The PDK used here is IHP SG13G2 with a modified .lib file: the timing, capacitance and power values were changed, while the .lef, .gds and wire RC files are unchanged. All results below are for the modified .lib, and differ from what the original PDK gives.

## src/rtl/bmp280_pkg.sv

```systemverilog
// Shared constants and types for the BMP280 register-subset I2C target.
// Register addresses, the soft-reset magic value and the target FSM states.
package bmp280_pkg;

    localparam logic [7:0] CALIB_BASE    = 8'h88;
    localparam int         CALIB_BYTES   = 26;
    localparam logic [7:0] CHIP_ID_REG   = 8'hD0;
    localparam logic [7:0] RESET_REG     = 8'hE0;
    localparam logic [7:0] STATUS_REG    = 8'hF3;
    localparam logic [7:0] CTRL_MEAS_REG = 8'hF4;
    localparam logic [7:0] CONFIG_REG    = 8'hF5;
    localparam logic [7:0] PRESS_MSB     = 8'hF7;
    localparam logic [7:0] PRESS_LSB     = 8'hF8;
    localparam logic [7:0] PRESS_XLSB    = 8'hF9;
    localparam logic [7:0] TEMP_MSB      = 8'hFA;
    localparam logic [7:0] TEMP_LSB      = 8'hFB;
    localparam logic [7:0] TEMP_XLSB     = 8'hFC;
    localparam logic [7:0] RESET_MAGIC   = 8'hB6;

    typedef enum logic [3:0] {
        ST_IDLE      = 4'd0,
        ST_ADDR      = 4'd1,
        ST_ADDR_ACK  = 4'd2,
        ST_PTR       = 4'd3,
        ST_PTR_ACK   = 4'd4,
        ST_WDATA     = 4'd5,
        ST_WDATA_ACK = 4'd6,
        ST_RDATA     = 4'd7,
        ST_RACK      = 4'd8,
        ST_IGNORE    = 4'd9,
        ST_WAIT_STOP = 4'd10
    } i2c_state_e;

    // A 20-bit raw sample as seen through the MSB / LSB / XLSB register triple
    function automatic logic [7:0] raw_byte(input logic [19:0] raw, input logic [1:0] idx);
        logic [7:0] b;
        case (idx)
            2'd0:    b = raw[19:12];
            2'd1:    b = raw[11:4];
            default: b = {raw[3:0], 4'h0};
        endcase
        return b;
    endfunction

endpackage

```

## src/rtl/i2c_bus_sync.sv

```systemverilog
// I2C pin front end: synchronizers, registered SCL edge strobes and START/STOP detection.
// Shared by target and controller designs; strobes are one clk wide.
module i2c_bus_sync #(
    parameter int SYNC_STAGES = 2
) (
    input  logic clk,
    input  logic rst,
    input  logic scl_i,
    input  logic sda_i,
    output logic sda,
    output logic scl_rise,
    output logic scl_fall,
    output logic start_det,
    output logic stop_det
);

    logic [SYNC_STAGES-1:0] scl_sync_r;
    logic [SYNC_STAGES-1:0] sda_sync_r;
    logic                   scl_hist_r;
    logic                   sda_hist_r;
    logic                   scl_s;
    logic                   sda_s;

    assign scl_s = scl_sync_r[SYNC_STAGES-1];
    assign sda_s = sda_sync_r[SYNC_STAGES-1];

    // Synchronizer chain plus history flop; everything resets to the idle-high bus level
    always_ff @(posedge clk) begin
        if (rst) begin
            scl_sync_r <= {SYNC_STAGES{1'b1}};
            sda_sync_r <= {SYNC_STAGES{1'b1}};
            scl_hist_r <= 1'b1;
            sda_hist_r <= 1'b1;
        end else begin
            scl_sync_r <= {scl_sync_r[SYNC_STAGES-2:0], scl_i};
            sda_sync_r <= {sda_sync_r[SYNC_STAGES-2:0], sda_i};
            scl_hist_r <= scl_s;
            sda_hist_r <= sda_s;
        end
    end

    // Registered event strobes; sda is delayed alongside so it is the level at the edge
    always_ff @(posedge clk) begin
        if (rst) begin
            sda       <= 1'b1;
            scl_rise  <= 1'b0;
            scl_fall  <= 1'b0;
            start_det <= 1'b0;
            stop_det  <= 1'b0;
        end else begin
            sda       <= sda_s;
            scl_rise  <= scl_s & ~scl_hist_r;
            scl_fall  <= ~scl_s & scl_hist_r;
            start_det <= scl_s & scl_hist_r & sda_hist_r & ~sda_s;
            stop_det  <= scl_s & scl_hist_r & ~sda_hist_r & sda_s;
        end
    end

endmodule

```

## src/rtl/bmp280_i2c_target.sv

```systemverilog
// I2C target emulating the BMP280 register subset (calibration, ID, reset, ctrl_meas, data).
// Measurement inputs are shadowed on every START so a burst returns one coherent sample.
module bmp280_i2c_target
    import bmp280_pkg::*;
#(
    parameter logic [6:0] DEV_ADDR    = 7'h76,
    parameter logic [7:0] CHIP_ID     = 8'h58,
    parameter int         SYNC_STAGES = 2
) (
    input  logic         clk,
    input  logic         rst,
    input  logic         scl_i,
    input  logic         sda_i,
    output logic         sda_oe,
    input  logic [19:0]  temp_raw,
    input  logic [19:0]  press_raw,
    input  logic [207:0] calib_data,
    output logic [7:0]   ctrl_meas,
    output logic         soft_reset,
    output logic         busy
);

    logic       bus_sda_s, scl_rise_s, scl_fall_s, start_s, stop_s;
    logic       rise_s, fall_s, addr_match_s, calib_hit_s;
    logic [7:0] calib_byte_s, rd_byte_s;

    i2c_state_e state_r, state_next;
    logic       sda_oe_r, sda_oe_next, busy_r, busy_next, soft_reset_r, soft_reset_next;
    logic       nack_r, nack_next;
    logic [3:0] bit_cnt_r, bit_cnt_next;
    logic [7:0] shift_r, shift_next, tx_r, tx_next, pointer_r, pointer_next;
    logic [7:0] ctrl_meas_r, ctrl_meas_next;
    logic [19:0] temp_sh_r, temp_sh_next, press_sh_r, press_sh_next;

    i2c_bus_sync #(.SYNC_STAGES(SYNC_STAGES)) u_sync (
        .clk       (clk),
        .rst       (rst),
        .scl_i     (scl_i),
        .sda_i     (sda_i),
        .sda       (bus_sda_s),
        .scl_rise  (scl_rise_s),
        .scl_fall  (scl_fall_s),
        .start_det (start_s),
        .stop_det  (stop_s)
    );

    // Bus conditions win over a coincident SCL edge
    assign rise_s       = scl_rise_s & ~start_s & ~stop_s;
    assign fall_s       = scl_fall_s & ~start_s & ~stop_s;
    assign addr_match_s = (shift_r[7:1] == DEV_ADDR);

    assign sda_oe     = sda_oe_r;
    assign busy       = busy_r;
    assign soft_reset = soft_reset_r;
    assign ctrl_meas  = ctrl_meas_r;

    // Calibration window decode as an AND-OR mux over the 26 trim bytes
    always_comb begin
        calib_hit_s  = 1'b0;
        calib_byte_s = 8'h00;
        for (int k = 0; k < CALIB_BYTES; k++) begin
            calib_hit_s  = calib_hit_s | (pointer_r == (CALIB_BASE + 8'(k)));
            calib_byte_s = calib_byte_s
                         | ({8{pointer_r == (CALIB_BASE + 8'(k))}} & calib_data[8*k +: 8]);
        end
    end

    // Read-side register map at the current pointer
    always_comb begin
        rd_byte_s = 8'h00;
        if (calib_hit_s) begin
            rd_byte_s = calib_byte_s;
        end else begin
            case (pointer_r)
                CHIP_ID_REG:   rd_byte_s = CHIP_ID;
                RESET_REG:     rd_byte_s = 8'h00;
                STATUS_REG:    rd_byte_s = 8'h00;
                CTRL_MEAS_REG: rd_byte_s = ctrl_meas_r;
                CONFIG_REG:    rd_byte_s = 8'h00;
                PRESS_MSB:     rd_byte_s = raw_byte(press_sh_r, 2'd0);
                PRESS_LSB:     rd_byte_s = raw_byte(press_sh_r, 2'd1);
                PRESS_XLSB:    rd_byte_s = raw_byte(press_sh_r, 2'd2);
                TEMP_MSB:      rd_byte_s = raw_byte(temp_sh_r, 2'd0);
                TEMP_LSB:      rd_byte_s = raw_byte(temp_sh_r, 2'd1);
                TEMP_XLSB:     rd_byte_s = raw_byte(temp_sh_r, 2'd2);
                default:       rd_byte_s = 8'h00;
            endcase
        end
    end

    // State and datapath registers
    always_ff @(posedge clk) begin
        if (rst) begin
            state_r      <= ST_IDLE;
            sda_oe_r     <= 1'b0;
            busy_r       <= 1'b0;
            soft_reset_r <= 1'b0;
            nack_r       <= 1'b0;
            bit_cnt_r    <= 4'd0;
            shift_r      <= 8'h00;
            tx_r         <= 8'h00;
            pointer_r    <= 8'h00;
            ctrl_meas_r  <= 8'h00;
            temp_sh_r    <= 20'h00000;
            press_sh_r   <= 20'h00000;
        end else begin
            state_r      <= state_next;
            sda_oe_r     <= sda_oe_next;
            busy_r       <= busy_next;
            soft_reset_r <= soft_reset_next;
            nack_r       <= nack_next;
            bit_cnt_r    <= bit_cnt_next;
            shift_r      <= shift_next;
            tx_r         <= tx_next;
            pointer_r    <= pointer_next;
            ctrl_meas_r  <= ctrl_meas_next;
            temp_sh_r    <= temp_sh_next;
            press_sh_r   <= press_sh_next;
        end
    end

    // Next-state logic; byte-level transitions happen on the SCL fall after the 8th bit
    always_comb begin
        state_next = state_r;
        if (stop_s) begin
            state_next = ST_IDLE;
        end else if (start_s) begin
            state_next = ST_ADDR;
        end else begin
            case (state_r)
                ST_ADDR:      if (fall_s && bit_cnt_r == 4'd8)
                                  state_next = addr_match_s ? ST_ADDR_ACK : ST_IGNORE;
                              else state_next = ST_ADDR;
                ST_ADDR_ACK:  state_next = fall_s ? (shift_r[0] ? ST_RDATA : ST_PTR) : ST_ADDR_ACK;
                ST_PTR:       state_next = (fall_s && bit_cnt_r == 4'd8) ? ST_PTR_ACK : ST_PTR;
                ST_PTR_ACK:   state_next = fall_s ? ST_WDATA : ST_PTR_ACK;
                ST_WDATA:     state_next = (fall_s && bit_cnt_r == 4'd8) ? ST_WDATA_ACK : ST_WDATA;
                ST_WDATA_ACK: state_next = fall_s ? ST_WDATA : ST_WDATA_ACK;
                ST_RDATA:     state_next = (fall_s && bit_cnt_r == 4'd8) ? ST_RACK : ST_RDATA;
                ST_RACK:      state_next = fall_s ? (nack_r ? ST_WAIT_STOP : ST_RDATA) : ST_RACK;
                ST_IDLE:      state_next = ST_IDLE;
                ST_IGNORE:    state_next = ST_IGNORE;
                ST_WAIT_STOP: state_next = ST_WAIT_STOP;
                default:      state_next = ST_IDLE;
            endcase
        end
    end

    // Outputs and datapath: SDA sampled on SCL rise, SDA drive updated on SCL fall
    always_comb begin
        sda_oe_next     = sda_oe_r;
        busy_next       = busy_r;
        soft_reset_next = 1'b0;
        nack_next       = nack_r;
        bit_cnt_next    = bit_cnt_r;
        shift_next      = shift_r;
        tx_next         = tx_r;
        pointer_next    = pointer_r;
        ctrl_meas_next  = ctrl_meas_r;
        temp_sh_next    = temp_sh_r;
        press_sh_next   = press_sh_r;
        if (stop_s) begin
            sda_oe_next = 1'b0;
            busy_next   = 1'b0;
        end else if (start_s) begin
            sda_oe_next   = 1'b0;
            bit_cnt_next  = 4'd0;
            temp_sh_next  = temp_raw;
            press_sh_next = press_raw;
        end else begin
            case (state_r)
                ST_ADDR, ST_PTR, ST_WDATA: begin
                    if (rise_s) begin
                        shift_next   = {shift_r[6:0], bus_sda_s};
                        bit_cnt_next = bit_cnt_r + 4'd1;
                    end else if (fall_s && bit_cnt_r == 4'd8) begin
                        bit_cnt_next = 4'd0;
                        if (state_r != ST_ADDR) begin
                            sda_oe_next = 1'b1;
                        end else if (addr_match_s) begin
                            sda_oe_next = 1'b1;
                            busy_next   = 1'b1;
                        end else begin
                            sda_oe_next = 1'b0;
                        end
                    end else begin
                        shift_next = shift_r;
                    end
                end
                ST_ADDR_ACK: begin
                    if (fall_s && shift_r[0]) begin
                        sda_oe_next = ~rd_byte_s[7];
                        tx_next     = {rd_byte_s[6:0], 1'b0};
                    end else if (fall_s) begin
                        sda_oe_next = 1'b0;
                    end else begin
                        tx_next = tx_r;
                    end
                end
                ST_PTR_ACK: begin
                    if (rise_s) begin
                        pointer_next = shift_r;
                    end else if (fall_s) begin
                        sda_oe_next = 1'b0;
                    end else begin
                        pointer_next = pointer_r;
                    end
                end
                ST_WDATA_ACK: begin
                    if (rise_s) begin
                        pointer_next = pointer_r + 8'd1;
                        if (pointer_r == CTRL_MEAS_REG) begin
                            ctrl_meas_next = shift_r;
                        end else if (pointer_r == RESET_REG && shift_r == RESET_MAGIC) begin
                            ctrl_meas_next  = 8'h00;
                            soft_reset_next = 1'b1;
                        end else begin
                            ctrl_meas_next = ctrl_meas_r;
                        end
                    end else if (fall_s) begin
                        sda_oe_next = 1'b0;
                    end else begin
                        pointer_next = pointer_r;
                    end
                end
                ST_RDATA: begin
                    if (rise_s) begin
                        bit_cnt_next = bit_cnt_r + 4'd1;
                    end else if (fall_s && bit_cnt_r == 4'd8) begin
                        sda_oe_next  = 1'b0;
                        bit_cnt_next = 4'd0;
                    end else if (fall_s) begin
                        sda_oe_next = ~tx_r[7];
                        tx_next     = {tx_r[6:0], 1'b0};
                    end else begin
                        tx_next = tx_r;
                    end
                end
                ST_RACK: begin
                    if (rise_s) begin
                        nack_next    = bus_sda_s;
                        pointer_next = bus_sda_s ? pointer_r : pointer_r + 8'd1;
                    end else if (fall_s && !nack_r) begin
                        sda_oe_next = ~rd_byte_s[7];
                        tx_next     = {rd_byte_s[6:0], 1'b0};
                    end else if (fall_s) begin
                        sda_oe_next = 1'b0;
                    end else begin
                        nack_next = nack_r;
                    end
                end
                default: sda_oe_next = 1'b0;
            endcase
        end
    end

endmodule

```

## config.mk

```make
export PLATFORM = ihp-sg13g2
export DESIGN_NAME = bmp280_i2c_target
export DESIGN_NICKNAME = d
export VERILOG_FILES = /design/src/rtl/bmp280_pkg.sv /design/src/rtl/i2c_bus_sync.sv /design/src/rtl/bmp280_i2c_target.sv
export SDC_FILE = /design/constraint.sdc
export NUM_CORES = 1
export LEC_CHECK = 0
export BUFFER_PORTS_ARGS = -buffer_cell sg13g2_buf_2
export CAP_MARGIN = 20
export CORE_UTILIZATION = 29
export DETAILED_ROUTE_END_ITERATION = 8
export GPL_TIMING_DRIVEN = 0
export LIB_FILES = /design/modified/sg13g2_stdcell_typ_1p20V_25C.lib
export PLACE_DENSITY = 0.61
export SYNTH_ARGS = -nofsm -noshare
export SYNTH_HDL_FRONTEND = slang
export SYNTH_SLANG_ARGS = --single-unit
```

## constraint.sdc

```tcl
create_clock -name clk -period 1.48 [get_ports clk]
set_input_delay 0.296 -clock clk [delete_from_list [all_inputs] [get_ports clk]]
set_output_delay 0.296 -clock clk [all_outputs]
set_load 0.02 [all_outputs]
```

## ihp-sg13g2_excerpts/config.mk

```make
# Excerpt of ihp-sg13g2/config.mk
# A value set with ?= is a default, which the design's own settings replace.
export DONT_USE_CELLS += \
sg13g2_lgcp_1 \
sg13g2_sighold \
sg13g2_slgcp_1 \
sg13g2_dfrbp_2
export CORE_MARGIN ?= 17.5
export PLACE_DENSITY ?= 0.65
export MIN_ROUTING_LAYER    ?= Metal2
export MAX_ROUTING_LAYER    ?= Metal5
```

## ihp-sg13g2_excerpts/tech.lef

```lef
# Excerpt of ihp-sg13g2/lef/sg13g2_tech.lef
LAYER Metal1
  TYPE ROUTING ;
  DIRECTION HORIZONTAL ;
  PITCH 0.42 ;
  WIDTH 0.16 ;
END Metal1
LAYER Metal2
  TYPE ROUTING ;
  DIRECTION VERTICAL ;
  PITCH 0.48 ;
  WIDTH 0.20 ;
END Metal2
LAYER Metal3
  TYPE ROUTING ;
  DIRECTION HORIZONTAL ;
  PITCH 0.42 ;
  WIDTH 0.20 ;
END Metal3
LAYER Metal4
  TYPE ROUTING ;
  DIRECTION VERTICAL ;
  PITCH 0.48 ;
  WIDTH 0.20 ;
END Metal4
LAYER Metal5
  TYPE ROUTING ;
  DIRECTION HORIZONTAL ;
  PITCH 0.42 ;
  WIDTH 0.20 ;
END Metal5
# Excerpt of ihp-sg13g2/lef/sg13g2_stdcell.lef
SITE CoreSite
  CLASS CORE ;
  SIZE 0.48 BY 3.78 ;
END CoreSite
```

## ihp-sg13g2_excerpts/setRC.tcl

```tcl
# Excerpt of ihp-sg13g2/setRC.tcl
# kohm/um and pF/um, for estimates until the routed wires are extracted.
set_layer_rc -layer Metal2 -resistance 2.53519E-03 -capacitance 1.69121E-04
set_layer_rc -layer Metal3 -resistance 1.54329E-03 -capacitance 1.82832E-04
set_layer_rc -layer Metal4 -resistance 6.31424E-04 -capacitance 1.66454E-04
set_layer_rc -layer Metal5 -resistance 6.84051E-04 -capacitance 8.57431E-05
set_wire_rc -signal -resistance 2.07259E-03 -capacitance 1.73072E-04
set_wire_rc -clock -resistance 2.48603E-03 -capacitance 1.44812E-04
```

## ihp-sg13g2_excerpts/modified/cells.lib

```liberty
/* modified .lib: these are not the original PDK's values */
/* Excerpt of the modified library that the flow read. It holds, for a selection of cell families,
   the type with the most instances after synthesis of the first run. It also covers part of the
   worst setup path after layout of the first run. Delay tables are given for some arcs of that
   path, cut to the rows and columns near its slews and loads. Where several tables fit an arc's
   edges, the slowest sets its delay; tables that set no delay on this path are left out. Further
   tables are examples, with their first few index points only. Other cells, attributes and tables
   are omitted. */
/* /design/modified/sg13g2_stdcell_typ_1p20V_25C.lib (modified) */
library (sg13g2_stdcell_typ_1p20V_25C) {
  delay_model : table_lookup;
  capacitive_load_unit (1,pf);
  leakage_power_unit : "1pW";
  time_unit : "1ns";
  voltage_unit : "1V";
  nom_voltage : 1.2;
  power_lut_template (POWER_7x7ds1) {
    variable_1 : input_transition_time;
    variable_2 : total_output_net_capacitance;
  }
  lu_table_template (TIMING_DELAY_7x7ds1) {
    variable_1 : input_net_transition;
    variable_2 : total_output_net_capacitance;
  }
  power_lut_template (passive_POWER_7x1ds1) {
    variable_1 : input_transition_time;
  }
  cell (sg13g2_a21o_1) {
    area : 12.7008;
    pin (X) {
      direction : "output";
      function : "((A1*A2)+B1)";
      timing () {
        related_pin : "A2";
        timing_sense : positive_unate;
        timing_type : combinational;
        when : "!B1";
        cell_fall (TIMING_DELAY_7x7ds1) {
          index_1 ("0.0186, 0.0966");
          index_2 ("0.001, 0.0234, 0.039");
          values ( \
            "0.0593263, 0.0973695, 0.118716", \
            "0.0777644, 0.116196, 0.137505" \
          );
        }
      }
    }
    pin (A1) {
      direction : "input";
      capacitance : 0.0025817;
    }
    pin (A2) {
      direction : "input";
      capacitance : 0.00266697;
    }
    pin (B1) {
      direction : "input";
      capacitance : 0.00250005;
    }
  }
  cell (sg13g2_a21oi_1) {
    area : 9.072;
    cell_leakage_power : 227.809;
    pin (Y) {
      direction : "output";
      function : "!((A1*A2)+B1)";
      internal_power () {
        related_pin : "B1";
        rise_power (POWER_7x7ds1) {
          index_1 ("0.0186, 0.0966, 0.174");
          index_2 ("0.001, 0.0234, 0.039");
          values ( \
            "0.0015213, 0.00182483, 0.00179683", \
            "0.00148097, 0.00165601, 0.00168859", \
            "0.00158544, 0.00160408, 0.00164444" \
          );
        }
      }
    }
    pin (A1) {
      direction : "input";
      capacitance : 0.00286322;
    }
    pin (A2) {
      direction : "input";
      capacitance : 0.00289702;
    }
    pin (B1) {
      direction : "input";
      capacitance : 0.00273438;
    }
  }
  cell (sg13g2_and2_1) {
    area : 9.072;
    cell_leakage_power : 244.946;
    pin (X) {
      direction : "output";
      function : "(A*B)";
      timing () {
        related_pin : "A";
        timing_sense : positive_unate;
        timing_type : combinational;
        cell_rise (TIMING_DELAY_7x7ds1) {
          index_1 ("0.0186, 0.0966, 0.174");
          index_2 ("0.001, 0.0234");
          values ( \
            "0.0364636, 0.0742951", \
            "0.054168, 0.0925348", \
            "0.065786, 0.104607" \
          );
        }
      }
    }
    pin (A) {
      direction : "input";
      capacitance : 0.00274596;
    }
    pin (B) {
      direction : "input";
      capacitance : 0.00273901;
    }
  }
  cell (sg13g2_buf_1) {
    area : 7.2576;
    pin (X) {
      direction : "output";
      function : "A";
      timing () {
        related_pin : "A";
        timing_sense : positive_unate;
        timing_type : combinational;
        cell_fall (TIMING_DELAY_7x7ds1) {
          index_1 ("0.0186, 0.0966");
          index_2 ("0.0234, 0.039, 0.0648");
          values ( \
            "0.113286, 0.149913, 0.210176", \
            "0.149243, 0.185939, 0.246251" \
          );
        }
      }
    }
    pin (A) {
      direction : "input";
      capacitance : 0.00205968;
    }
  }
  cell (sg13g2_buf_2) {
    area : 9.072;
    cell_leakage_power : 304.996;
    pin (X) {
      direction : "output";
      function : "A";
    }
    pin (A) {
      direction : "input";
      capacitance : 0.00238353;
    }
  }
  cell (sg13g2_dfrbpq_1) {
    area : 48.9888;
    cell_leakage_power : 622.83;
    pin (Q) {
      direction : "output";
      function : "IQ";
      timing () {
        related_pin : "CLK";
        timing_sense : non_unate;
        timing_type : rising_edge;
        cell_rise (TIMING_DELAY_7x7ds1) {
          index_1 ("0.0186, 0.0966");
          index_2 ("0.001, 0.0234");
          values ( \
            "0.134428, 0.190538", \
            "0.166739, 0.223344" \
          );
        }
      }
    }
    pin (CLK) {
      direction : "input";
      capacitance : 0.0034898;
      internal_power () {
        rise_power (passive_POWER_7x1ds1) {
          index_1 ("0.0186, 0.0966, 0.174");
          values ( \
            "0.0101631, 0.00980766, 0.00983195" \
          );
        }
      }
    }
    pin (D) {
      direction : "input";
      capacitance : 0.00178872;
    }
    pin (RESET_B) {
      direction : "input";
      capacitance : 0.00640919;
    }
    ff (IQ,IQN) {
      clear : "RESET_B'";
      clocked_on : "CLK";
      next_state : "D";
    }
  }
  cell (sg13g2_inv_1) {
    area : 5.4432;
    cell_leakage_power : 85.6844;
    pin (Y) {
      direction : "output";
      function : "!(A)";
      timing () {
        related_pin : "A";
        timing_sense : negative_unate;
        timing_type : combinational;
        cell_rise (TIMING_DELAY_7x7ds1) {
          index_1 ("0.0186, 0.0966");
          index_2 ("0.001, 0.0234, 0.039");
          values ( \
            "0.0156292, 0.0645216, 0.0973841", \
            "0.0302734, 0.096808, 0.13098" \
          );
        }
      }
    }
    pin (A) {
      direction : "input";
      capacitance : 0.00298215;
    }
  }
  cell (sg13g2_mux2_1) {
    area : 18.144;
    cell_leakage_power : 396.606;
    pin (X) {
      direction : "output";
      function : "(!S*A0)+(S*A1)";
      timing () {
        related_pin : "A0";
        timing_sense : positive_unate;
        timing_type : combinational;
        cell_rise (TIMING_DELAY_7x7ds1) {
          index_1 ("0.0186, 0.0966");
          index_2 ("0.001, 0.0234, 0.039");
          values ( \
            "0.0451022, 0.0854183, 0.11076", \
            "0.0653764, 0.105882, 0.131279" \
          );
        }
      }
    }
    pin (A0) {
      direction : "input";
      capacitance : 0.00264152;
    }
    pin (A1) {
      direction : "input";
      capacitance : 0.00274038;
    }
    pin (S) {
      direction : "input";
      capacitance : 0.00479779;
    }
  }
  cell (sg13g2_nand2_1) {
    area : 7.2576;
    cell_leakage_power : 157.616;
    pin (Y) {
      direction : "output";
      function : "!(A*B)";
      internal_power () {
        related_pin : "B";
        rise_power (POWER_7x7ds1) {
          index_1 ("0.0186, 0.0966, 0.174");
          index_2 ("0.001, 0.0234, 0.039");
          values ( \
            "0.00140025, 0.00150616, 0.00148844", \
            "0.00129074, 0.00140844, 0.00141217", \
            "0.00137425, 0.00136417, 0.00139081" \
          );
        }
      }
    }
    pin (A) {
      direction : "input";
      capacitance : 0.00357855;
    }
    pin (B) {
      direction : "input";
      capacitance : 0.00369287;
    }
  }
  cell (sg13g2_nand2_2) {
    area : 10.8864;
    pin (Y) {
      direction : "output";
      function : "!(A*B)";
      timing () {
        related_pin : "B";
        timing_sense : negative_unate;
        timing_type : combinational;
        cell_fall (TIMING_DELAY_7x7ds1) {
          index_1 ("0.0186, 0.0966");
          index_2 ("0.001, 0.0468");
          values ( \
            "0.034546, 0.137181", \
            "0.0590762, 0.175258" \
          );
        }
      }
    }
    pin (A) {
      direction : "input";
      capacitance : 0.00693361;
    }
    pin (B) {
      direction : "input";
      capacitance : 0.00708428;
    }
  }
  cell (sg13g2_nor2_1) {
    area : 7.2576;
    cell_leakage_power : 120.239;
    pin (Y) {
      direction : "output";
      function : "!(A+B)";
    }
    pin (A) {
      direction : "input";
      capacitance : 0.00370963;
    }
    pin (B) {
      direction : "input";
      capacitance : 0.00356125;
    }
  }
  cell (sg13g2_nor4_1) {
    area : 10.8864;
    pin (Y) {
      direction : "output";
      function : "!(A+B+C+D)";
      timing () {
        related_pin : "D";
        timing_sense : negative_unate;
        timing_type : combinational;
        cell_rise (TIMING_DELAY_7x7ds1) {
          index_1 ("0.174, 0.3294");
          index_2 ("0.039, 0.0648");
          values ( \
            "0.329101, 0.502383", \
            "0.362639, 0.535505" \
          );
        }
      }
    }
    pin (A) {
      direction : "input";
      capacitance : 0.00364383;
    }
    pin (B) {
      direction : "input";
      capacitance : 0.00366366;
    }
    pin (C) {
      direction : "input";
      capacitance : 0.00362624;
    }
    pin (D) {
      direction : "input";
      capacitance : 0.00345576;
    }
  }
  cell (sg13g2_o21ai_1) {
    area : 9.072;
    cell_leakage_power : 238.083;
    pin (Y) {
      direction : "output";
      function : "!((A1+A2)*B1)";
      timing () {
        related_pin : "A1";
        timing_sense : negative_unate;
        timing_type : combinational;
        cell_rise (TIMING_DELAY_7x7ds1) {
          index_1 ("0.0186, 0.0966");
          index_2 ("0.001, 0.0234, 0.039");
          values ( \
            "0.0360944, 0.120759, 0.178731", \
            "0.0514881, 0.138257, 0.196383" \
          );
        }
      }
    }
    pin (A1) {
      direction : "input";
      capacitance : 0.00323669;
    }
    pin (A2) {
      direction : "input";
      capacitance : 0.00320698;
    }
    pin (B1) {
      direction : "input";
      capacitance : 0.00308124;
    }
  }
  cell (sg13g2_or2_1) {
    area : 9.072;
    cell_leakage_power : 263.11;
    pin (X) {
      direction : "output";
      function : "(A+B)";
      timing () {
        related_pin : "A";
        timing_sense : positive_unate;
        timing_type : combinational;
        cell_rise (TIMING_DELAY_7x7ds1) {
          index_1 ("0.0186, 0.0966");
          index_2 ("0.001, 0.0234, 0.039");
          values ( \
            "0.0411477, 0.0893089, 0.121015", \
            "0.0682772, 0.11682, 0.148565" \
          );
        }
      }
    }
    pin (A) {
      direction : "input";
      capacitance : 0.00259219;
    }
    pin (B) {
      direction : "input";
      capacitance : 0.00241198;
    }
  }
  cell (sg13g2_tiehi) {
    area : 7.2576;
    cell_leakage_power : 122.519;
    pin (L_HI) {
      direction : "output";
      function : "1";
    }
  }
  cell (sg13g2_xnor2_1) {
    area : 14.5152;
    cell_leakage_power : 278.517;
    pin (Y) {
      direction : "output";
      function : "!(A^B)";
      timing () {
        related_pin : "A";
        timing_sense : non_unate;
        timing_type : combinational;
        cell_rise (TIMING_DELAY_7x7ds1) {
          index_1 ("0.0186, 0.0966");
          index_2 ("0.001, 0.0234, 0.039");
          values ( \
            "0.0522203, 0.178958, 0.265293", \
            "0.0786603, 0.20984, 0.296524" \
          );
        }
      }
    }
    pin (A) {
      direction : "input";
      capacitance : 0.00579044;
    }
    pin (B) {
      direction : "input";
      capacitance : 0.00524096;
    }
  }
}
```

The following results are with the modified .lib, not the original.
# Word level (Yosys, flattened, before mapping)
# Cells that the tools add are included.
[totals] register_bits=94 in_bits=252 wordCells=256
[classes] add_sub_neg=2 eq_ne=63 n_mux=47 bitwise=98 n_reduce_logical=25
[ops] op="== test 8 bit, second input constant" count=36
[ops] op="AND 8 bit" count=26
[ops] op="OR 8 bit" count=25
[ops] op="two-way mux 8 bit" count=13
[ops] op="one-hot mux 8 bit (8 select lines)" count=1
[ops] op="one-hot mux 8 bit (3 select lines)" count=2
[ops] op="one-hot mux 4 bit (10 select lines)" count=1
[ops] op="two-way mux 4 bit" count=9
[ops] op="inequality test 2 bit, second input constant" count=13
[ops] op="OR 1 bit" count=25
[ops] op="== test 4 x 3 -> 1 bit, second input constant" count=4
[ops] op="== test 4 bit, second input constant" count=4
[ops] op="two-way mux 1 bit" count=15
[ops] op="AND reduction 6 bit" count=2
[ops] op="AND 1 bit" count=11
[ops] op="NOT 1 bit" count=11
[ops] op="two-way mux 3 bit" count=3
[ops] op="AND reduction 9 bit" count=1
[ops] op="nonzero test 3 bit" count=3
[ops] op="adder 8 x 1 -> 8 bit, second input constant" count=1
[ops] op="== test 4 x 2 -> 1 bit, second input constant" count=2
[ops] op="AND reduction 4 bit" count=2
[ops] op="== test 7 bit, second input constant" count=1
[ops] op="AND reduction 7 bit" count=1
[ops] op="16 further kinds" count=23

# Longest topological paths before layout
# Gate-level depths: netlist of the first run.
[depth] ltp_word=32 mapped_depth=11

# Cells and area by module
# Synthesis of the first run repeated with hierarchy kept, for this count alone.
[hier_totals] hier_cells=968 hier_area_um2=13084.3
[modules_own_cells] module="bmp280_i2c_target" n_inst=1 cells_each=942 area_per_inst_um2=12452.9 seq_area_each_um2=4066.1
[modules_own_cells] module="i2c_bus_sync" n_inst=1 cells_each=26 area_per_inst_um2=631.4 seq_area_each_um2=489.9

# Least setup slack after synthesis of the first run
# Ideal clock, no wire load.
[synth_timing] path_kind="flip-flop to flip-flop" from="reg pointer_r[0]" to="reg tx_r[7]" setup_time_ns=0.101 t_arrival_ns=0.931 required_ns=1.379 setup_slack_ns=0.448 path_stages_with_launch=10 cell_sequence="dfrbpq_1 > buf_8 > buf_16 > buf_1 > mux2_1 > a22oi_1 > nand3b_1 > a21o_1 > nor4_1 > o21ai_1"
[synth_between] elab_chain_cells=31
[synth_lines] item="start: declaration" line="bmp280_i2c_target.sv:31" source="logic [7:0] shift_r, shift_next, tx_r, tx_next, pointer_r, pointer_next;"
[synth_lines] item="start signal: assignment" line="bmp280_i2c_target.sv:115" source="pointer_r <= pointer_next;"
[synth_lines] item="== test 8 bit" line="bmp280_i2c_target.sv:62, bmp280_i2c_target.sv:64"
[synth_lines] item="AND 8 bit" line="bmp280_i2c_target.sv:64" source="| ({8{pointer_r == (CALIB_BASE + 8'(k))}} & calib_data[8*k +: 8]);"
[synth_lines] item="OR 8 bit (25 in series)" line="bmp280_i2c_target.sv:64"
[synth_lines] item="two-way mux 8 bit (*)" line="bmp280_i2c_target.sv:71" source="if (calib_hit_s) begin"
[synth_lines] item="two-way mux 8 bit" line="bmp280_i2c_target.sv:243" source="end else if (fall_s && !nack_r) begin"
[synth_lines] item="two-way mux 8 bit" line="bmp280_i2c_target.sv:240" source="if (rise_s) begin"
[synth_lines] item="one-hot mux 8 bit (3 select lines) (*)" line="bmp280_i2c_target.sv:171" source="case (state_r)"
[synth_lines] item="end signal: assignment" line="bmp280_i2c_target.sv:114" source="tx_r <= tx_next;"
[synth_lines] item="end: declaration" line="bmp280_i2c_target.sv:31"
# Mark *: on every way between the ends. The rest lies on a longest branch, timed or not. The select of a mux whose other input is x is not followed.
# A chain may end at the register's enable or synchronous reset.

# Worst setup path after layout of the first run
[layout_timing] from="reg pointer_r[3]" to="reg sda_oe_r (netlist: sda_oe)"
[layout_between] elab_chain_cells=32
[layout_lines] item="== test 8 bit" line="bmp280_i2c_target.sv:62, bmp280_i2c_target.sv:64"
[layout_lines] item="AND 8 bit" line="bmp280_i2c_target.sv:64"
[layout_lines] item="OR 8 bit (25 in series)" line="bmp280_i2c_target.sv:64"
[layout_lines] item="two-way mux 8 bit (*)" line="bmp280_i2c_target.sv:71"
[layout_lines] item="NOT 1 bit (*)" line="bmp280_i2c_target.sv:192, bmp280_i2c_target.sv:244"
[layout_lines] item="two-way mux 1 bit" line="bmp280_i2c_target.sv:243"
[layout_lines] item="two-way mux 1 bit" line="bmp280_i2c_target.sv:240"
[layout_lines] item="one-hot mux 1 bit (5 select lines) (*)" line="bmp280_i2c_target.sv:171"
[layout_lines] item="end signal: assignment" line="bmp280_i2c_target.sv:108" source="sda_oe_r <= sda_oe_next;"
[layout_lines] item="end: declaration" line="bmp280_i2c_target.sv:28" source="logic sda_oe_r, sda_oe_next, busy_r, busy_next, soft_reset_r, soft_reset_next;"
# Marks and branches as above.

# The excerpt's cells in the synthesized netlist of the first run
[synth_cells_by_type] lib_cell="nand2_1" count=153 area_um2=1110.4
[synth_cells_by_type] lib_cell="a21oi_1" count=99 area_um2=898.1
[synth_cells_by_type] lib_cell="dfrbpq_1" count=93 area_um2=4556.0
[synth_cells_by_type] lib_cell="o21ai_1" count=62 area_um2=562.5
[synth_cells_by_type] lib_cell="nor2_1" count=49 area_um2=355.6
[synth_cells_by_type] lib_cell="buf_2" count=38 area_um2=344.7
[synth_cells_by_type] lib_cell="buf_1" count=34 area_um2=246.8
[synth_cells_by_type] lib_cell="and2_1" count=25 area_um2=226.8
[synth_cells_by_type] lib_cell="inv_1" count=20 area_um2=108.9
[synth_cells_by_type] lib_cell="nor4_1" count=18 area_um2=196.0
[synth_cells_by_type] lib_cell="mux2_1" count=17 area_um2=308.4
[synth_cells_by_type] lib_cell="or2_1" count=11 area_um2=99.8
[synth_cells_by_type] lib_cell="a21o_1" count=9 area_um2=114.3
[synth_cells_by_type] lib_cell="nand2_2" count=6 area_um2=65.3
[synth_cells_by_type] lib_cell="xnor2_1" count=1 area_um2=14.5
[synth_cells_by_type] lib_cell="tiehi" count=1 area_um2=7.3
[synth_cells_by_type] lib_cell="types not in the excerpt (23)" count=339 area_um2=3851.0
[synth_cells_by_type] lib_cell="total" count=975 area_um2=13066.3

# Cell delays on the worst setup path of the routed design of the first run
# With extracted wires. A load is pins plus wire; the timer also models wire resistance, so a delay can differ from the table's value at that load.
[layout_launch] path_kind="flip-flop to flip-flop" launch_clk_at_ns=0.3024
[layout_path_arcs] lib_cell="dfrbpq_1" pins="CLK to Q" edges="rise to rise" input_wire_delay_ns=0.0000 in_slew_ns=0.0319 load_cap_pF=0.0054 cell_delay_ns=0.1509
[layout_path_arcs] lib_cell="buf_4" pins="A to X" edges="rise to rise" input_wire_delay_ns=0.0000 in_slew_ns=0.0283 load_cap_pF=0.0490 cell_delay_ns=0.1204
[layout_path_arcs] lib_cell="nand2_2" pins="B to Y" edges="rise to fall" input_wire_delay_ns=0.0007 in_slew_ns=0.0666 load_cap_pF=0.0207 cell_delay_ns=0.0973
[layout_path_arcs] lib_cell="buf_1" pins="A to X" edges="fall to fall" input_wire_delay_ns=0.0001 in_slew_ns=0.0804 load_cap_pF=0.0624 cell_delay_ns=0.2322
[layout_path_arcs] lib_cell="nor4_1" pins="D to Y" edges="fall to rise" input_wire_delay_ns=0.0012 in_slew_ns=0.2066 load_cap_pF=0.0518 cell_delay_ns=0.4213
[layout_path_arcs] lib_cell="nand2_1" pins="B to Y" edges="rise to fall" input_wire_delay_ns=0.0009 in_slew_ns=0.5075 load_cap_pF=0.0042 cell_delay_ns=0.1371
[layout_path_arcs] lib_cell="nand3_1" pins="B to Y" edges="fall to rise" input_wire_delay_ns=0.0000 in_slew_ns=0.0971 load_cap_pF=0.0183 cell_delay_ns=0.1220
[layout_path_arcs] lib_cell="nor4_1" pins="C to Y" edges="rise to fall" input_wire_delay_ns=0.0006 in_slew_ns=0.1017 load_cap_pF=0.0049 cell_delay_ns=0.0413
[layout_path_arcs] lib_cell="a21o_1" pins="A2 to X" edges="fall to fall" input_wire_delay_ns=0.0001 in_slew_ns=0.0254 load_cap_pF=0.0024 cell_delay_ns=0.0633
[layout_capture] t_arrival_ns=1.6920 required_ns=1.6910 setup_slack_ns=-0.0010

The following results are with the modified .lib, not the original.
==> results of run 1 <==
registers in the layout, summed over array words and instances, names as in the netlist, 2 cells and up:
signal / flops
press_sh_r: 20
temp_sh_r: 20
ctrl_meas: 8
pointer_r: 8
shift_r: 8
tx_r: 7
bit_cnt_r: 4
state_r: 4
u_sync.scl_sync_r: 2
u_sync.sda_sync_r: 2
final cells by class:
| cell class | instances | area (um2) | share of cell area [%] |
|---|---|---|---|
| Multi-Input combinational cell | 767 | 7412 | 41.47 |
| Sequential cell | 93 | 4558 | 25.50 |
| Timing Repair Buffer | 331 | 3251 | 18.19 |
| Buffer | 92 | 1076 | 6.020 |
| Clock buffer | 20 | 792.9 | 4.436 |
| Tie cell | 93 | 675.0 | 3.776 |
| Inverter | 20 | 108.9 | 0.6091 |
placed cells by master, fill, tap and decap left out, drive strengths merged, types with 9 or more instances in the layout:
cell / instances
buf: 443
nand2: 159
a21oi: 99
tiehi: 93
dfrbpq: 93
a22oi: 74
nand3: 65
o21ai: 62
nor2: 52
nor2b: 33
nor3: 33
nand2b: 29
and2: 25
nand4: 22
inv: 20
nor4: 19
a221oi: 18
mux2: 17
nand3b: 13
or2: 11
a21o: 9
kinds of logic after synthesis:
logic type	count (synthesis)	synth area share (%)
AOI/OAI and AO/OA	262	20.20
muxes	19	2.944
other	1	0.05554
DFF	93	34.87
buffers and inverters	114	8.595
xor gates and xnor gates	2	0.2222
and+or+nand+nor	484	33.12
timing repair:
item	4_1_cts	5_1_grt
setup endpoints to repair	18	15
resized for setup	63	31
hold buffers	0	0
setup buffers	1	3
pin swaps	3	8
worst max-delay path, stage by stage, from the launching register on:
cell	delay, ns
dfrbpq_1	0.15
buf_4	0.12
nand2_2	0.10
buf_1	0.23
nor4_1	0.42
nand2_1	0.14
nand3_1	0.12
nor4_1	0.04
a21o_1	0.06
layer usage:
layer	share of wire, %	vias up	GRT usage (%)
Metal1	-	4361	-
Metal2	45	4372	26.22
Metal3	46	505	18.97
Metal4	8.0	35	1.011
Metal5	0.64	-	0.1301
final timing paths:
kind | to | cells past startpoint
worst min-delay path | u_sync.scl_sync_r[0] | 2
worst max-delay path | sda_oe | 8
worst min register to register | u_sync.start_det | 1
worst max register to register | sda_oe | 8
power breakdown:
group / internal (mW) / switching, mW
registers: 3.15 / 0.0135
logic: 0.120 / 0.204
clock network: 0.845 / 0.860
total: 4.11 / 1.08
==> results.md, run 1 <==
- Status: finished, violations left
- Violated checks: fanout limit, setup timing
- CTS tree: built
- Initial core utilization: 29.70%
- Post-Syn Area: 13070 um2
- Die Y: 247.3 um
- Hold Crit Start: scl_i
- Hold Vio Cnt, Final: 0
- YS warnings: 1
- Metal2 Wirelength: 24.41 mm
- Worst skew pair latency: 0.31 ns
- Cell accounting for the most synthesized area: dfrbpq_1
- Worst Skew: 0.004730 ns
- Worst slew margin: 79.76%
- Antenna violations before repair: 0
- WP data required: 1.69 ns
- Final setup fails: 1
- Routed wl Metal4: 4.358 mm
- Tapcell count: 0
- Slew Limit Fails: 0
- Worst-Margin Slew: 0.5075 ns
- DP Area: 16580 um2
- DR iter-0 viols: 873
- Ys flop type: dfrbpq_1
- Netlist cell types: 39
- Synth area leaders: dfrbpq_1 (35%), nand2_1 (8.5%), a21oi_1 (6.9%)
- Antenna viol nets, final: 0
- Layout Cells excl Fill: 1416
- Vias post-DR: 9273
- Fill count: 2865
- Startpoint Class: register
- P_leak: 3521 nW
- Final core occ: 40.61%
- Pwr Density: 290.5 nW/um2
- Worst setup margin: -0.001012 ns
- Routed wire per std cell: 38.40 um
- Post-synth top cells: nand2_1 (153), a21oi_1 (99), dfrbpq_1 (93)
- Reg2reg start: pointer_r[3]
- FMAX: 675.2 MHz
- Critical path peak fanout: 8
- Synthesis-to-layout area growth: 36.76%
- Worst-path clk slew: 0.03 ns
- First-pass GRT wire length: 75.24 mm
- Hold_ws: 0.1332 ns
- CP Class: reg2reg
- Reg2reg setup slack: -0.001 ns
- Maximum VDD drop: 0.007034 V
- Metal3 routed WL: 25.26 mm
- Placed Cells: 1394
- GPL Wtd Cong: 0.5552
- Total Power: 5.192 mW
- Crit path DAT: 1.69 ns
- Max-cap violations: 0
- Worst setup path start: pointer_r[3]
- Boundary Pins: 263
- DRC violations left: 0
- Routed Wire Length: 54.37 mm
- Hold crit path type: in2reg
- Number of global-route vias before repair: 9063
- N_diodes: 0
- GR Util All Layers: 11.39%
- Post-synthesis sequential area ratio: 34.87%
- Core area: 44010 um2
- Grt total ovfl: 0
- Clk buf depth: 2
- Htree depth: 4
- Vias per cell: 6.549
- Layout cell share with drive strength beyond 1: 28.39%
- Die area: 61150 um2
- Row count: 55
- Synth top area share: 34.87%
- Clk root buf: buf_8
- Fin crit share: 100.1%
- Nets: 1667
- CTS buffer count: 17
- HPWL Detailed: 45.73 mm
- Post-route cell area: 17870 um2
- Post-Syn Instances: 975
- Final setup TNS: -0.001012 ns
- Avg Synthesized Cell Area: 13.40 um2
- Port Buffers: 261
- Placement Setup Slack: -0.6382 ns
- RSZ-0062 raised after global routing: true
- Largest net degree at the start of global routing: 17
- Critical path capture point type: register
- CTS sink cnt: 93
- Clock period minus final worst setup slack: 1.481 ns
- DRT Pass-1 Iters: 5
- Synth Register Bits: 93
- Max-fanout violation count: 1
- Die Wd: 247.3 um
- Most numerous cell in the Yosys netlist: nand2_1
Note: power is estimated with default switching activity, not from simulation.
==> run 2, diff against run 1 <==
Settings changed: ABC_AREA from default to 1, BUFFER_PORTS_ARGS -buffer_cell sg13g2_buf_2 to default, CORE_UTILIZATION 29 to 40, DONT_BUFFER_PORTS from default to 1, PLACE_DENSITY 0.61 to 0.66.
The following results are with the modified .lib, not the original.
==> results.md, run 2 <==
- Max-cap violations: 0 (unchanged)
- Critical path peak fanout: 8 (unchanged)
- Routed wire per std cell: 37.84 um (-1.4%)
- Htree depth: 4 (unchanged)
- GR Util All Layers: 12.19% (+0.80 points)
- Post-synthesis sequential area ratio: 37.59% (+2.7 points)
- Worst slew margin: 84.85% (+5.1 points)
- P_leak: 2097 nW (-40%)
- CTS buffer count: 17 (unchanged)
- Synth area leaders: dfrbpq_1 (38%), a22oi_1 (7.5%), inv_1 (6.4%)
- Die Wd: 209.1 um (-15%)
- Vias post-DR: 7264 (-22%)
- CTS tree: built
- Hold Vio Cnt, Final: 0 (unchanged)
- Port Buffers: 0 (-100%)
- Largest net degree at the start of global routing: 17 (unchanged)
- Metal3 routed WL: 18.24 mm (-28%)
- RSZ-0062 raised after global routing: false
- Post-synth top cells: inv_1 (143), nor2_1 (102), dfrbpq_1 (93)
- Worst setup margin: 0.09762 ns (+0.09863 ns)
- N_diodes: 0 (unchanged)
- CTS sink cnt: 93 (unchanged)
- DR iter-0 viols: 619 (-29%)
- Die area: 43720 um2 (-29%)
- Final setup TNS: 0 ns (+0.001012 ns)
- Post-CTS Hold Buffers: 0 (unchanged)
- WP data required: 1.68 ns (about the same)
- Violated checks: fanout limit
- DRC violations left: 0 (unchanged)
- Hold crit path type: in2reg
- DP Area: 12980 um2 (-22%)
- Most frequent cells in the layout: inv_1 (143), nor2_1 (102), dfrbpq_1 (93), tiehi (93)
- Routed wl Metal4: 4.366 mm (+0.18%)
- Clock period minus final worst setup slack: 1.382 ns (-0.09863 ns)
- Clk root buf: buf_8
- Slew Limit Fails: 0 (unchanged)
- Vias per cell: 6.726 (+2.7%)
- DRT Pass-1 Iters: 4 (-1)
- Max-fanout violation count: 1 (unchanged)
- Core area: 29560 um2 (-33%)
- HPWL Detailed: 33.58 mm (-27%)
- FMAX: 723.4 MHz (+7.1%)
- Metal2 Wirelength: 18.18 mm (-26%)
- Avg Synthesized Cell Area: 12.91 um2 (-3.7%)
- Worst-Margin Slew: 0.3798 ns (-0.1278 ns)
- Tapcell count: 0 (unchanged)
- Routed Wire Length: 40.87 mm (-25%)
- Critical path capture point type: register
- Grt total ovfl: 0 (unchanged)
- Layout cell share with drive strength beyond 1: 10.56% (-18 points)
- Clk buf depth: 2 (unchanged)
- Hold_ws: 0.05844 ns (-0.07474 ns)
- Synth top area share: 37.59% (+2.7 points)
- YS warnings: 1 (unchanged)
- Boundary Pins: 263 (unchanged)
- Row count: 45 (-18%)
- Pwr Density: 366.8 nW/um2 (+26%)
- Final setup fails: 0 (-1)
- GPL Wtd Cong: 0.6891 (+24%)
- Netlist cell types: 30 (-23%)
- Post-route cell area: 13810 um2 (-23%)
- Antenna viol nets, final: 0 (unchanged)
- Synthesis-to-layout area growth: 13.95%
- Crit path DAT: 1.58 ns (-0.11 ns)
- Fin crit share: 93.40% (-6.7 points)
- Startpoint Class: register
- Worst Skew: 0.004581 ns (-0.0001485 ns)
- Initial core utilization: 41.02% (+11 points)
- Status: finished, violations left
- Nets: 1331 (-20%)
- Maximum VDD drop: 0.01309 V (+86%)
- Post-Syn Area: 12120 um2 (-7.2%)
- Die Y: 209.1 um (-15%)
- Synth Register Bits: 93 (unchanged)
- Most numerous cell in the Yosys netlist: inv_1
- Most common cell after layout, fill and taps aside: inv_1
- Placement Setup Slack: 0.09365 ns (+0.7319 ns)
- Number of global-route vias before repair: 6960 (-23%)
- Ys flop type: dfrbpq_1
- First-pass GRT wire length: 56.92 mm (-24%)
- Worst skew pair latency: 0.31 ns (about the same)
- Worst-path clk slew: 0.03 ns (about the same)
- Antenna violations before repair: 0 (unchanged)
- Post-Syn Instances: 939 (-3.7%)
- Cell accounting for the most synthesized area: dfrbpq_1
- Top flop regs: press_sh_r (20), temp_sh_r (20)
- CP Class: reg2reg
- Fill count: 1860 (-35%)
## run 2: cell types whose count changed in the layout (fill, tap and decap cells not counted), moves of 36 or more
cell | previous run | this run
nor2_1 | 47 | 102
buf_2 | 307 | 6
nor2_2 | 5 | 41
nand2_1 | 153 | 47
nand3_1 | 65 | 3
inv_1 | 20 | 143
and2_1 | 25 | 73
## run 2: final timing paths
kind                           from         endpoint  slack, ns  cells past startpoint
setup / recovery       pointer_r[7]          tx_r[1]        0.1                     13
hold / removal          temp_raw[3]     temp_sh_r[3]       0.06                      2
setup reg to reg       pointer_r[7]          tx_r[1]        0.1                     13
hold reg to reg   u_sync.scl_hist_r  u_sync.scl_rise       0.22                      1
## run 2: metal layers
metal   track usage (%)  up-vias  part of all wire, %
Metal5          0.05518        -                 0.22
Metal4            1.264       10                   11
Metal3            19.36      470                   45
Metal2            29.27     3380                   44
Metal1                -     3404                    -
## run 2: cell families after synthesis
group	after synthesis	share of synthesized area [%]
flops	93	37.59
other cells	1	0.05988
simple gates	374	27.75
buf+inv	200	12.20
compound gates	271	22.40
## run 2: timing repair
item                       4_1_cts  5_1_grt
setup buffers                    0        3
hold endpoints to repair         0        0
gates resized for setup          0        1
setup endpoints to repair        0        4
## run 2: power breakdown
group	internal [mW]	switching, mW
Combinational	0.0370	0.146
Sequential	3.17	0.0223
Clock	0.845	0.844
## run 2: through the flow
| step | total power [mW] | utilization (%) | cells |
|---|---|---|---|
| final | 5.068 | 46.74 | 1080 |
| after global routing | 5.196 | 46.74 | 1080 |
| after CTS | 5.080 | 46.60 | 1077 |
| after detailed placement | 3.400 | 43.92 | 1057 |
| after global placement | 3.389 | 43.28 | 1031 |
| after floorplan | 3.344 | - | 1031 |
## run 2: cell type report
cell class / instances / area (um2) / share of cell area (%)
buffer: 41 / 573.4 / 4.150
timing repair buffer: 29 / 230.4 / 1.668
inverter: 159 / 905.4 / 6.554
sequential: 93 / 4556 / 32.98
clock buffer: 20 / 792.9 / 5.739
multi-input combinational: 645 / 6082 / 44.02
tie: 93 / 675.0 / 4.886
## run 2: worst max-delay path, cell delays in order (launching register included)
cell and delay, ns:
dfrbpq_1 0.16, inv_2 0.03, nor2_1 0.12, nand2_2 0.10, buf_4 0.11, buf_1 0.21, nor2_2 0.22, a22oi_1 0.07
and3_1 0.05, nand2_1 0.08, nor2_1 0.04, a21oi_1 0.04, nor2_1 0.02, nor2_1 0.03
==> run 3, diff against run 2 <==
Clock period 1.48 ns to 1.32 ns, I/O delays scaled along.
The following results are with the modified .lib, not the original.
==> results.md, run 3 (same netlist as run 2, synthesis figures left out) <==
- Worst slew margin: 85.39% (+0.54 points)
- Total Power: 5.681 mW (+12%)
- Maximum VDD drop: 0.01464 V (+12%)
- Routed wire per std cell: 37.53 um (-0.83%)
- Fin crit share: 96.01% (+2.6 points)
- Int Pwr: 4.547 mW (+12%)
- Clock period minus final worst setup slack: 1.267 ns (-0.1151 ns)
- Hold Vio Cnt, Final: 0 (unchanged)
- Row count: 45 (unchanged)
- Die area: 43720 um2 (unchanged)
- R2R cell count: 15 (+2)
- FMAX: 789.1 MHz (+9.1%)
- Nets: 1348 (+1.3%)
- DRT Pass-1 Iters: 4 (unchanged)
- Worst setup path start: pointer_r[4]
- DR iter-0 viols: 675 (+9.0%)
- Slew Limit Fails: 0 (unchanged)
- Die Y: 209.1 um (unchanged)
- Most common cell after layout, fill and taps aside: inv_1
- Hold crit path type: in2reg
- Core area: 29560 um2 (unchanged)
- RR Endpoint: tx_r[4]
- Synthesis-to-layout area growth: 16.37%
- Htree depth: 4 (unchanged)
- Register share of total power: 63.0% (about the same)
- Crit path DAT: 1.47 ns (-0.11 ns)
- Pwr Density: 402.7 nW/um2 (+9.8%)
- Routed wl Metal4: 4.224 mm (-3.3%)
- RSZ-0062 raised after global routing: false
- Critical path peak fanout: 8 (unchanged)
- DP Area: 12980 um2 (unchanged)
- P_leak: 2070 nW (-1.3%)
- Boundary Pins: 263 (unchanged)
- Vias per cell: 6.678 (-0.71%)
- Comb power frac: 3.7% (about the same)
- Status: finished, violations left
- Critical Path Sink: tx_r[4]
- Initial core utilization: 41.02% (unchanged)
- Metal3 routed WL: 18.20 mm (-0.20%)
- Final setup fails: 0 (unchanged)
- Reg2reg setup slack: 0.05 ns (-0.04 ns)
- Startpoint Class: register
- CP Class: reg2reg
- Worst-Margin Slew: 0.3663 ns (-0.01346 ns)
- Number of global-route vias before repair: 7001 (+0.59%)
- HPWL Detailed: 33.58 mm (unchanged)
- CTS tree: built
- Max-cap violations: 0 (unchanged)
- Vias post-DR: 7326 (+0.85%)
- CTS sink cnt: 93 (unchanged)
- Layout cell share with drive strength beyond 1: 12.12% (+1.6 points)
- Routed Wire Length: 41.17 mm (+0.73%)
- DRC violations left: 0 (unchanged)
- Antenna violations before repair: 0 (unchanged)
- Max-fanout violation count: 1 (unchanged)
- Post-route cell area: 14110 um2 (+2.1%)
- Most used routing layer: Metal2
- WP data required: 1.52 ns (-0.16 ns)
- Clock Power Share: 33.3% (about the same)
- Metal4 usage: 1.355% (+0.090 points)
- Antenna viol nets, final: 0 (unchanged)
- GR Util All Layers: 12.22% (+0.024 points)
- Sw Share: 19.93% (-0.048 points)
- Worst skew pair latency: 0.31 ns (about the same)
- Metal2 Wirelength: 18.54 mm (+2.0%)
- Top flop regs: press_sh_r (20), temp_sh_r (20)
- Worst-path clk slew: 0.03 ns (about the same)
- Global-route Metal2 utilization: 29.25% (about the same)
- Clk buf depth: 2 (unchanged)
- CTS buffer count: 17 (unchanged)
- Critical path capture point type: register
- Grt total ovfl: 0 (unchanged)
- Worst Skew: 0.003972 ns (-0.0006090 ns)
- GPL Wtd Cong: 0.6891 (unchanged)
- Net Sw Power: 1.132 mW (+12%)
- Die Wd: 209.1 um (unchanged)
- Most frequent cells in the layout: inv_1 (143), nor2_1 (100), dfrbpq_1 (93), tiehi (93)
- Port Buffers: 0 (unchanged)
- Violated checks: fanout limit
- Tapcell count: 0 (unchanged)
- N_diodes: 0 (unchanged)
- Largest net degree at the start of global routing: 17 (unchanged)
- Metal3 global-route usage: 19.33% (-0.031 points)
- Clk root buf: buf_8
- First-pass GRT wire length: 57.05 mm (+0.24%)
- Reg2reg start: pointer_r[4]
-- run 3: cell count changes in the layout (fill, tap and decap cells not counted) --
cell           change
nor3_1             -1
nand2_2            +1
nor2_1             -2
nor2_2             +2
buf_2              +7
nand2_1            -1
buf_8              +6
nor3_2             +1
buf_1              -1
buf_4              +2
dlygate4sd3_1      +3
-- run 3: worst min-delay path by stage --
stage | start | endpoint | slack, ns | depth (start not counted)
after global routing | temp_raw[14] | temp_sh_r[14] | 0.0005 | 2
after detailed placement | u_sync.scl_hist_r | u_sync.scl_rise | 0.21 | 1
after floorplan | u_sync.scl_hist_r | u_sync.scl_rise | 0.20 | 1
after CTS | temp_raw[3] | temp_sh_r[3] | 0.001 | 2
after global placement | u_sync.scl_hist_r | u_sync.scl_rise | 0.21 | 1
final | press_raw[10] | press_sh_r[10] | 0.03 | 2
-- run 3: metal layers --
layer   part of all wire, %  vias to the layer above
Metal2                   45                     3411
Metal4                   10                       16
Metal5                 0.49                        -
Metal3                   44                      462
Metal1                    -                     3437
-- run 3: cell type report --
| cell class | count | area [um2] |
|---|---|---|
| Buffer | 41 | 573.4 |
| Sequential cell | 93 | 4556 |
| Multi-Input combinational cell | 645 | 6100 |
| Fill cell | 1845 | 15450 |
| Tie cell | 93 | 675.0 |
| Inverter | 159 | 905.4 |
| Clock buffer | 20 | 792.9 |
| Timing Repair Buffer | 46 | 506.2 |
-- run 3: what timing repair did --
action	4_1_cts	5_1_grt
pin swaps	2	5
hold buffers	0	3
endpoints found under the setup margin	8	14
setup buffers	5	12
hold endpoints to repair	0	3
resized for setup	3	9
-- run 3: power by group through the flow --
stage,registers (mW),logic (mW),clock network [mW]
after floorplan,3.60,0.144,0
after global placement,3.61,0.187,0
after detailed placement,3.61,0.197,0
after CTS,3.58,0.200,1.92
after global routing,3.58,0.237,2.01
final,3.58,0.210,1.89
-- run 3: through the flow --
| step | util (%) | setup WS (ns) | cells | hold slack (ns) | TNS, ns |
|---|---|---|---|---|---|
| 6_report | 47.73 | 0.05270 | 1097 | 0.02728 | 0 |
| 5_1_grt | 47.73 | 0.008665 | 1097 | 0.0005416 | 0 |
| 4_1_cts | 46.86 | 0.004476 | 1082 | 0.001236 | 0 |
| 3_5_place_dp | 43.92 | -0.06410 | 1057 | 0.2100 | -0.6408 |
| 3_3_place_gp | 43.28 | 0.1114 | 1031 | 0.2075 | 0 |
| 2_1_floorplan | - | 0.3796 | 1031 | 0.2020 | 0 |
-- run 3: critical path, stage by stage (launching register included) --
cell	delay (ns)
dfrbpq_1	0.15
buf_8	0.08
inv_2	0.03
nor2_2	0.02
nand2_2	0.04
buf_8	0.10
buf_16	0.08
buf_4	0.13
nor2_2	0.04
buf_8	0.09
a221oi_1	0.14
nand2_1	0.09
nor2_1	0.06
a21oi_2	0.04
nor2_1	0.05
nor2_2	0.02
